==> src/rtl/hazard_scoreboard.sv <==
// hazard_scoreboard: tracks in-flight destination registers and resolves decode-stage
// operand hazards into forwarding selects, a stall, and a saturating stall counter.
module hazard_scoreboard #(
  parameter int REG_W = 5,
  parameter int DEPTH = 3,
  parameter int NUM_SRC = 2,
  parameter int ZERO_REG = 31,
  parameter int FWD_EN = 1,
  parameter int CNT_W = 16,
  localparam int SEL_W = $clog2(DEPTH + 1)
) (
  input  logic                     clk,
  input  logic                     reset,
  input  logic                     issue_valid,
  input  logic                     issue_wen,
  input  logic [REG_W-1:0]         issue_rd,
  input  logic                     issue_is_load,
  input  logic [NUM_SRC-1:0]       src_valid,
  input  logic [NUM_SRC*REG_W-1:0] src_addr,
  input  logic                     flush,
  output logic [NUM_SRC*SEL_W-1:0] fwd_sel,
  output logic                     stall,
  output logic [CNT_W-1:0]         stall_cnt
);
  logic [DEPTH-1:0] ent_v, ent_ld;
  logic [DEPTH-1:0][REG_W-1:0] ent_rd;
  logic [NUM_SRC-1:0][SEL_W-1:0] sel;
  logic [NUM_SRC-1:0] hit, ld_use;
  logic ent_wr;
  // scanning oldest to youngest lets the youngest match overwrite older ones
  always_comb begin
    sel = '0;
    hit = '0;
    ld_use = '0;
    for (int i = 0; i < NUM_SRC; i++) begin
      for (int k = DEPTH - 1; k >= 0; k--)
        if (src_valid[i] && src_addr[i*REG_W +: REG_W] != REG_W'(ZERO_REG) && ent_v[k] &&
            ent_rd[k] == src_addr[i*REG_W +: REG_W])
          sel[i] = SEL_W'(k + 1);
      hit[i] = sel[i] != '0;
      ld_use[i] = sel[i] == SEL_W'(1) && ent_ld[0];
    end
  end
  assign stall = issue_valid & (FWD_EN != 0 ? |ld_use : |hit);
  assign fwd_sel = (issue_valid && FWD_EN != 0) ? sel : '0;
  assign ent_wr = issue_valid & issue_wen & (issue_rd != REG_W'(ZERO_REG)) & ~stall;
  always_ff @(posedge clk or negedge reset)
    if (!reset) begin
      ent_v <= '0;
      ent_ld <= '0;
      ent_rd <= '0;
      stall_cnt <= '0;
    end else begin
      if (flush) ent_v <= '0;
      else begin
        for (int k = DEPTH - 1; k > 0; k--) begin
          ent_v[k] <= ent_v[k-1];
          ent_ld[k] <= ent_ld[k-1];
          ent_rd[k] <= ent_rd[k-1];
        end
        ent_v[0] <= ent_wr;
        ent_ld[0] <= issue_is_load;
        ent_rd[0] <= issue_rd;
      end
      if (stall && !flush && !(&stall_cnt)) stall_cnt <= stall_cnt + 1'b1;
    end
endmodule

==> config.mk <==
export PLATFORM = ihp-sg13g2
export DESIGN_NAME = hazard_scoreboard
export DESIGN_NICKNAME = d
export VERILOG_FILES = /design/src/rtl/hazard_scoreboard.sv
export SDC_FILE = /design/constraint.sdc
export NUM_CORES = 1
export LEC_CHECK = 0
export BUFFER_PORTS_ARGS = -buffer_cell sg13g2_buf_4
export CORE_MARGIN = 20
export CORE_UTILIZATION = 49
export CTS_CLUSTER_SIZE = 6
export DETAILED_ROUTE_END_ITERATION = 16
export GPL_TIMING_DRIVEN = 0
export HOLD_SLACK_MARGIN = 0.06
export PLACE_DENSITY = 0.74
export SYNTH_ARGS = -nofsm -noshare
export SYNTH_HDL_FRONTEND = slang
export SYNTH_SLANG_ARGS = --single-unit
==> constraint.sdc <==
create_clock -name clk -period 1.1 [get_ports clk]
set_input_delay 0 -clock clk [delete_from_list [all_inputs] [get_ports clk]]
set_output_delay 0 -clock clk [all_outputs]
set_load 0.02 [all_outputs]
[After elaboration in Yosys (flattened, before gate mapping)]
Index checks and enable logic that the tools add are counted.
Word-level totals
  output and inout port bits: 21
  input port bits: 23
  word-level logic and storage cells: 53
  memories: 0
  register bits: 35
  memory bits (writable): 0
  bits in latches: 0
  memory bits (read-only): 0
Cells by class
  div/mod/pow operators: 0
  order comparisons: 0
  reduce and logical (&&, ||, !) cells: 22
  add/sub/neg operators: 1
  equal/unequal tests: 11
  bitwise logic cells: 5
  multipliers: 0
  shifts and indexed selects: 0
  muxes and demuxes: 8
Operators by type and width (count)
  $eq A5 B5 Y1: 6
  $logic_and A1 B1 Y1: 18
  $add A16 B1 Y16 const B: 1
  $reduce_and A16 Y1: 1
  $ne A5 B5 Y1 const B: 3
  $mux W2: 6
  $and A1 B1 Y1: 4
  $eq A2 B1 Y1 const B: 2
  $mux W4: 1
  $mux W3: 1
  $logic_not A1 Y1: 2
  $reduce_or A2 Y1: 1
  $not A1 Y1: 1

[Depth between registers and ports, before layout]
Gate-level depths: netlist of run 1.
  word-level depth: 14
  gate-level depth with buffers: 7
  gate-level depth less buffers: 5

[Worst setup path after synthesis of run 1]
No wires, ideal clock.
  path type: reg-to-reg
  start: reg stall_cnt[3]
  end: reg stall_cnt[2]
  setup time: 0.130 ns
  period minus slack after synthesis: 1.295 ns
  path slack: -0.195 ns
  data required time: 0.970 ns
  stages on the path, launching flop included: 7
  buffers on the path: 1
  arrival time: 1.165 ns
  path through: dfrbpq_1 nand4_1 or4_1 o21ai_1 buf_8 nor4_1 xor2_1
Between the ends
  cells in the longest elaborated chain, start to end: 3
RTL lines
  start: declaration: line 23  | output logic [CNT_W-1:0] stall_cnt
  start signal: assignment: line 65  | if (stall && !flush && !(&stall_cnt)) stall_cnt <= stall_cnt + 1'b1;
  $reduce_and A16 Y1: line 65
  $logic_not A1 Y1: line 65
  $logic_and A1 B1 Y1: line 65
Every way passes these cells.
A chain may end at the register's enable or synchronous reset.

[Final worst setup path of run 1]
  start: reg ent_rd[2] (netlist name)
  end: reg stall_cnt[9]
Between the ends
  cells in the longest elaborated chain, start to end: 9
  elaborated cells on any way between the ends: 14
  classes of those cells: eq/ne (4); mux (2); bitwise (1); reduce/logical (7)
RTL lines
  start: declaration: line 26  | logic [DEPTH-1:0][REG_W-1:0] ent_rd;
  start signal: indexed assignment: line 59  | ent_rd[k] <= ent_rd[k-1];
  $eq A5 B5 Y1: line 38  | ent_rd[k] == src_addr[i*REG_W +: REG_W])
  $logic_and A1 B1 Y1: line 37  | if (src_valid[i] && src_addr[i*REG_W +: REG_W] != REG_W'(ZERO_REG) && ent_v[k] &&
  $mux W2: line 37
  $eq A2 B1 Y1: line 41  | ld_use[i] = sel[i] == SEL_W'(1) && ent_ld[0];
  $logic_and A1 B1 Y1: line 41
  $reduce_or A2 Y1 (*): line 44  | assign stall = issue_valid & (FWD_EN != 0 ? |ld_use : |hit);
  $and A1 B1 Y1 (*): line 44
  $logic_and A1 B1 Y1 (*) (2 in a row): line 65
Every way passes the cells marked *; elsewhere a longest branch is shown, timed or not.

==> flow_summary.ini, run 1 <==
[global_route]
grt_use_total = 0.0755
grt_max_degree = 9
grt_first_pass_wirelength_mm = 13.1
antenna_found_initial = 0
grt_pass1_vias = 1904
grt_overflow = 0

[critical_path]
cp_slowest_cell = dfrbpq_2
reg2reg_depth = 7
crit_buf_inv = 2
cp_top_family = compound AO/OA/AOI/OAI gates
crit_type = reg2reg
required_ns = 1.19
cp_slowest_stage_delay_ns = 0.22
cp-end-kind = flip-flop
worstReg2RegEnd = stall_cnt[9]$_DFFE_PN0P_
cp_cell_sequence = or2_1 -> a221oi_1 -> a22oi_1 -> buf_8 -> buf_16 -> nor3_1 -> xor2_1
r2r_slack_ns = -0.24
critPathArrivalTime_ns = 1.43
cp_max_fo = 6
start_kind = flip-flop
r2r-start = ent_rd[2]$_DFFE_PN0N_

[synth]
yosysWarnings = 1
synth_seq_area_share = 0.484
synth_top_area_frac = 0.484
ys_ff_latch = 35
synth_area_um2 = 3550
synthDistinctLibCells = 29
synth.avg_cell_area_um2 = 18.9
yosysTopAreaCell = dfrbpq_1
syn_inst = 188
synthTopCellsByArea = dfrbpq_1, xor2_1, mux2_1, nor4_1, xnor2_1
syn-num-nets = 211

[cells_and_area]
num-nets-final = 317
drive_gt1_frac = 0.351
diodes = 0
layout.cells.non_filler = 299
areaGrowthSynthToFinish_pct = 46.3

[pwr]
p_seq_frac = 0.641
power_switching_share = 0.193
pwr-share-clk = 0.226
power_density_nw_per_um2 = 567
leakage_nw = 144
p_comb_frac = 0.133
p_int_mw = 2.37
p_sw_uw = 566
peakVddDrop_mv = 4.22

[clock_network]
cts_buffers = 9
clockBufferDepth = 2
cts_tree = built
clk_pin_slew_worst_paths_ns = 0.05
cts.sinks = 35
clk_latency_ns = 0.23
htreeDepth = 3
clockRootBuffer = buf_4

[routing]
dr.first_iter.drc_count = 118
via_count = 1882
first_pass_iters = 4
drt-vias-per-instance = 6.29
ant_nets = 0
post-route-drc-count = 0
wl_per_cell_um = 29.7
wirelength_mm = 8.89

[sta]
tightest_slew_ns = 0.233
drv_slew = 0
finalCritPeriodShare = 1.22
period_needed_ns = 1.34
fanout_violations = 0
setup_viol = 22
worst_slack_ns = -0.243
timing.setup.tns_ns = -4.12
worst_clock_skew_ns = 0.00798
final_hold_viol_count = 0
slew_headroom = 0.907
rsz0062_at_grt = yes
holdWs_ns = 0.105
fmax_ghz = 0.745

[place]
globalplace.congestion = 0.518
dpl.hpwl_mm = 5.89
io_buffers = 43
placed_cells = 241

[min_path]
worstHoldStart = flush
whs_endpoint = ent_rd[6]$_DFFE_PN0N_
holdPathStages = 3
hold_path_class = in2reg

[die]
core_area_um2 = 6710
initial_core_util = 0.529
io_pins = 44
die_h_um = 125
die_w_um = 125
die-area_um2 = 15600
fp-row-count = 21
tapcell.inserted = 0

[run_status]
status = finished, violations left
violations = setup timing

[flow_run]
cap_violations = 0
-- worst reg2reg max path, delay by kind of cell, from the launching register on --
| kind | cells | stage delay (ns) |
|---|---|---|
| AOI/OAI and AO/OA | 2 | 0.37 |
| xor gates and xnor gates | 1 | 0.16 |
| buffers and inverters | 2 | 0.20 |
| DFF | 1 | 0.22 |
| and+or+nand+nor | 2 | 0.27 |
-- layer usage --
layer	vias up	wire [µm]	part of all wire	global-route usage
Metal5	-	0	0	0
Metal4	0	566	0.064	0.00360
Metal3	89	3630	0.41	0.113
Metal2	888	4700	0.53	0.196
Metal1	905	-	-	-
-- cell type report --
class	instances	area [µm²]
Multi-Input combinational cell	139	1880
Sequential cell	35	1750
Fill cell	253	1520
Timing Repair Buffer	95	1220
Clock buffer	11	145
Buffer	5	107
Inverter	9	50.8
Clock inverter	5	27.2
-- metrics by stage --
stage	power, mW	util	setup WS, ns	cell area [µm²]
floorplan	2.05	-	-0.103	3600
global placement	2.17	0.630	-0.232	4220
detailed placement	2.19	0.641	-0.489	4300
CTS	2.90	0.744	-0.192	4990
global route	3.02	0.773	-0.318	5190
finish	2.94	0.773	-0.243	5190
-- sequential cells by signal (all words and copies together) (netlist names) --
name / flops
ent_v: 3
stall_cnt: 16
ent_ld: 1
ent_rd: 15
-- power by group through the flow --
stage / Clock, mW / Combinational [mW] / Sequential, mW
6_report: 0.663 / 0.391 / 1.88
3_3_place_gp: 0 / 0.286 / 1.89
4_1_cts: 0.664 / 0.357 / 1.88
2_1_floorplan: 0 / 0.183 / 1.87
5_1_grt: 0.716 / 0.418 / 1.89
3_5_place_dp: 0 / 0.304 / 1.89
-- synthesized netlist by cell type --
cell,instances
a21o_1,1
a21oi_1,3
a221oi_1,3
a22oi_1,1
and2_1,2
and3_1,1
and4_1,5
buf_1,2
buf_2,1
buf_8,2
dfrbpq_1,35
inv_1,9
mux2_1,18
nand2_1,14
nand2b_1,2
nand3_1,5
nand3b_1,1
nand4_1,4
nor2_1,5
nor2b_1,2
nor3_1,9
nor3_2,1
nor4_1,11
o21ai_1,3
or2_1,5
or2_2,1
or4_1,1
xnor2_1,8
xor2_1,33
-- kinds of logic after synthesis --
family	count (synthesis)	synth area share
muxes	18	0.0921
DFF	35	0.484
and+or+nand+nor	69	0.188
AOI/OAI and AO/OA	11	0.0343
xor gates and xnor gates	41	0.168
buffers and inverters	14	0.0338
-- timing repair --
action / in CTS / in global routing
gates resized for setup: 39 / 15
setup buffers: 21 / 15
pin swaps: 30 / 28
hold endpoints to repair: 7 / 0
hold buffers: 8 / 0
setup endpoints to repair: 22 / 22
-- cells in the final DEF, fill, tap and decap left out, types with 2 or more instances in the layout --
master	n
nand4_1	4
a221oi_1	3
nand2b_1	2
buf_2	2
nor2b_1	2
a21oi_1	2
or2_1	5
buf_4	48
nand3_1	5
and4_1	5
xor2_1	33
nor4_2	9
nor3_2	9
inv_1	13
buf_16	3
nor4_1	2
dfrbpq_1	15
buf_1	42
nor2_2	2
buf_8	8
dlygate4sd3_1	8
nor2_1	3
o21ai_1	3
nand2_1	14
mux2_1	18
dfrbpq_2	20
xnor2_1	8
-- how the worst max path moves through the flow --
stage,start,to,cells past startpoint
floorplan,stall_cnt[1]$_DFFE_PN0P_,stall_cnt[7]$_DFFE_PN0P_,6
global placement,stall_cnt[1]$_DFFE_PN0P_,stall_cnt[9]$_DFFE_PN0P_,6
detailed placement,stall_cnt[2]$_DFFE_PN0P_,stall_cnt[7]$_DFFE_PN0P_,7
CTS,ent_rd[2]$_DFFE_PN0N_,stall,8
global route,ent_rd[2]$_DFFE_PN0N_,stall_cnt[14]$_DFFE_PN0P_,7
finish,ent_rd[2]$_DFFE_PN0N_,stall_cnt[9]$_DFFE_PN0P_,7
Note: power is estimated with default switching activity, not from simulation.
==> inputs of run 2 (changes only) <==
- CORE_UTILIZATION: 49 -> 41
- PLACE_DENSITY: 0.74 -> 0.63
==> run 2 against run 1 <==
The run still ends with setup timing unresolved. Power down 0.28%. Hold slack worse by 0.0039 ns. Combinational power about the same. Clock power down 0.9%. Flip-flop and latch count unchanged. Worst setup slack better by 0.021 ns. Critical endpoint is now stall. Highest routed layer unchanged.
==> flow_summary.ini, run 2 (synthesized netlist as in run 1, its figures left out) <==
[routing]
routed-wl-metal4_um = 88
wirelength_mm = 7.93
wl_per_cell_um = 26.5
drt-vias-per-instance = 5.68
post-route-drc-count = 0
dr.first_iter.drc_count = 67
route.layer.metal2.wl_mm = 4.27
first_pass_iters = 4
ant_nets = 0
via_count = 1698
wl_metal3_mm = 3.57

[sta]
fanout_violations = 0
final_hold_viol_count = 0
finalCritPeriodShare = 1.20
tightest_slew_ns = 0.248
setup_viol = 22
worst_clock_skew_ns = 0.0130
slew_headroom = 0.901
fmax_ghz = 0.757
worst_slack_ns = -0.222
timing.setup.tns_ns = -3.46
rsz0062_at_grt = yes
period_needed_ns = 1.32
drv_slew = 0

[cells_and_area]
fin_util = 0.644
num-nets-final = 317
regMostFlops = stall_cnt
mostFrequentLayoutCell = buf_4
drive_gt1_frac = 0.348
nFillCells = 408
finalInstanceArea_um2 = 5180
multiInputGateArea_um2 = 1890
mostFrequentLayoutCells = buf_4, buf_1, xor2_1, dfrbpq_2, mux2_1
top_regs = stall_cnt (16), ent_rd (15), ent_v (3)
layout.area.seq_um2 = 1750
largest_reg_flops = 16
areaGrowthSynthToFinish_pct = 46.2
diodes = 0

[clock_network]
clk_pin_slew_worst_paths_ns = 0.04
cts.sinks = 35
clk_latency_ns = 0.24
htreeDepth = 3
cts_tree = built
clockBufferDepth = 2
cts_buffers = 9
clockRootBuffer = buf_4

[pwr]
pwr-share-clk = 0.224
power_density_nw_per_um2 = 565
power_switching_share = 0.188
p_seq_frac = 0.642
p_comb_frac = 0.134
power_mw = 2.93
peakVddDrop_mv = 4.30
p_sw_uw = 552
p_int_mw = 2.38
leakage_nw = 219

[die]
io_pins = 44
die-area_um2 = 17700
die_w_um = 133
initial_core_util = 0.440
fp-row-count = 23
core_area_um2 = 8050
tapcell.inserted = 0
die_h_um = 133

[place]
placed_area_um2 = 4290
pre_cts_ws_ns = -0.505
dpl.hpwl_mm = 5.70
io_buffers = 43
globalplace.congestion = 0.528

[critical_path]
r2r_slack_ns = -0.22
crit_type = reg2out
cp_max_fo = 8
worstReg2RegEnd = stall_cnt[7]$_DFFE_PN0P_
critPathArrivalTime_ns = 1.32
required_ns = 1.10
reg2reg_depth = 9
cp-end-kind = primary output
start_kind = flip-flop
cp_slowest_stage_delay_ns = 0.20
cp_slowest_cell = dfrbpq_2
cp_cell_sequence = xor2_1 -> nor4_2 -> a22oi_1 -> buf_8 -> buf_16 -> buf_16 -> nor2_2 -> buf_8
r2r-start = ent_rd[4]$_DFFE_PN0N_

[global_route]
grt_pass1_vias = 1798
grt_use_total = 0.0634
antenna_found_initial = 0
grt_overflow = 0
grt_max_degree = 9
grt_first_pass_wirelength_mm = 12.1

[run_status]
violations = setup timing
status = finished, violations left

[flow_run]
cap_violations = 0

[min_path]
whs_endpoint = stall_cnt[4]$_DFFE_PN0P_
holdPathStages = 4
worstHoldStart = flush
hold_path_class = in2reg
-- run 2: area by class of cell --
type / count / share of cell area
Clock buffer: 11 / 0.0280
Multi-Input combinational cell: 139 / 0.364
Timing Repair Buffer: 95 / 0.235
Inverter: 9 / 0.00980
Sequential cell: 35 / 0.337
Buffer: 5 / 0.0207
Clock inverter: 5 / 0.00525
-- run 2: power by group through the flow --
stage	clock [mW]	sequential (mW)	combinational, mW
2_1_floorplan	0	1.87	0.183
3_5_place_dp	0	1.89	0.299
6_report	0.657	1.88	0.393
4_1_cts	0.665	1.88	0.380
3_3_place_gp	0	1.89	0.290
5_1_grt	0.721	1.89	0.423
-- run 2: worst max path at each step --
stage | from | end
3_3_place_gp | stall_cnt[1]$_DFFE_PN0P_ | stall_cnt[9]$_DFFE_PN0P_
4_1_cts | ent_rd[2]$_DFFE_PN0N_ | stall
5_1_grt | ent_rd[0]$_DFFE_PN0N_ | stall
3_5_place_dp | stall_cnt[1]$_DFFE_PN0P_ | stall_cnt[1]$_DFFE_PN0P_
6_report | ent_rd[4]$_DFFE_PN0N_ | stall
2_1_floorplan | stall_cnt[1]$_DFFE_PN0P_ | stall_cnt[7]$_DFFE_PN0P_
-- run 2: timing repair --
item | in CTS | in global routing
setup buffers | 31 | 9
gates cloned | 0 | 0
hold buffers | 8 | 0
endpoints found under the setup margin | 22 | 22
pin swaps | 21 | 18
hold endpoints to repair | 7 | 0
resized for setup | 43 | 10
-- run 2: per-layer routing --
layer | GRT usage | vias up | part of all wire
Metal2 | 0.155 | 767 | 0.54
Metal1 | - | 905 | -
Metal3 | 0.105 | 26 | 0.45
Metal4 | 0 | 0 | 0.011
Metal5 | 0 | - | 0
-- run 2: per-stage QoR --
stage | hold WS, ns | instances
floorplan | 0.0814 | 188
global route | 0.0871 | 299
global placement | 0.165 | 231
detailed placement | 0.162 | 240
CTS | 0.0940 | 292
finish | 0.101 | 299
-- run 2: worst max-delay path: cells and delay by family, from the launching register on --
| kind | cells | cell delay [ns] |
|---|---|---|
| and+or+nand+nor | 2 | 0.26 |
| xor gates and xnor gates | 1 | 0.11 |
| AOI/OAI and AO/OA | 1 | 0.16 |
| DFF | 1 | 0.20 |
| buffers and inverters | 4 | 0.36 |
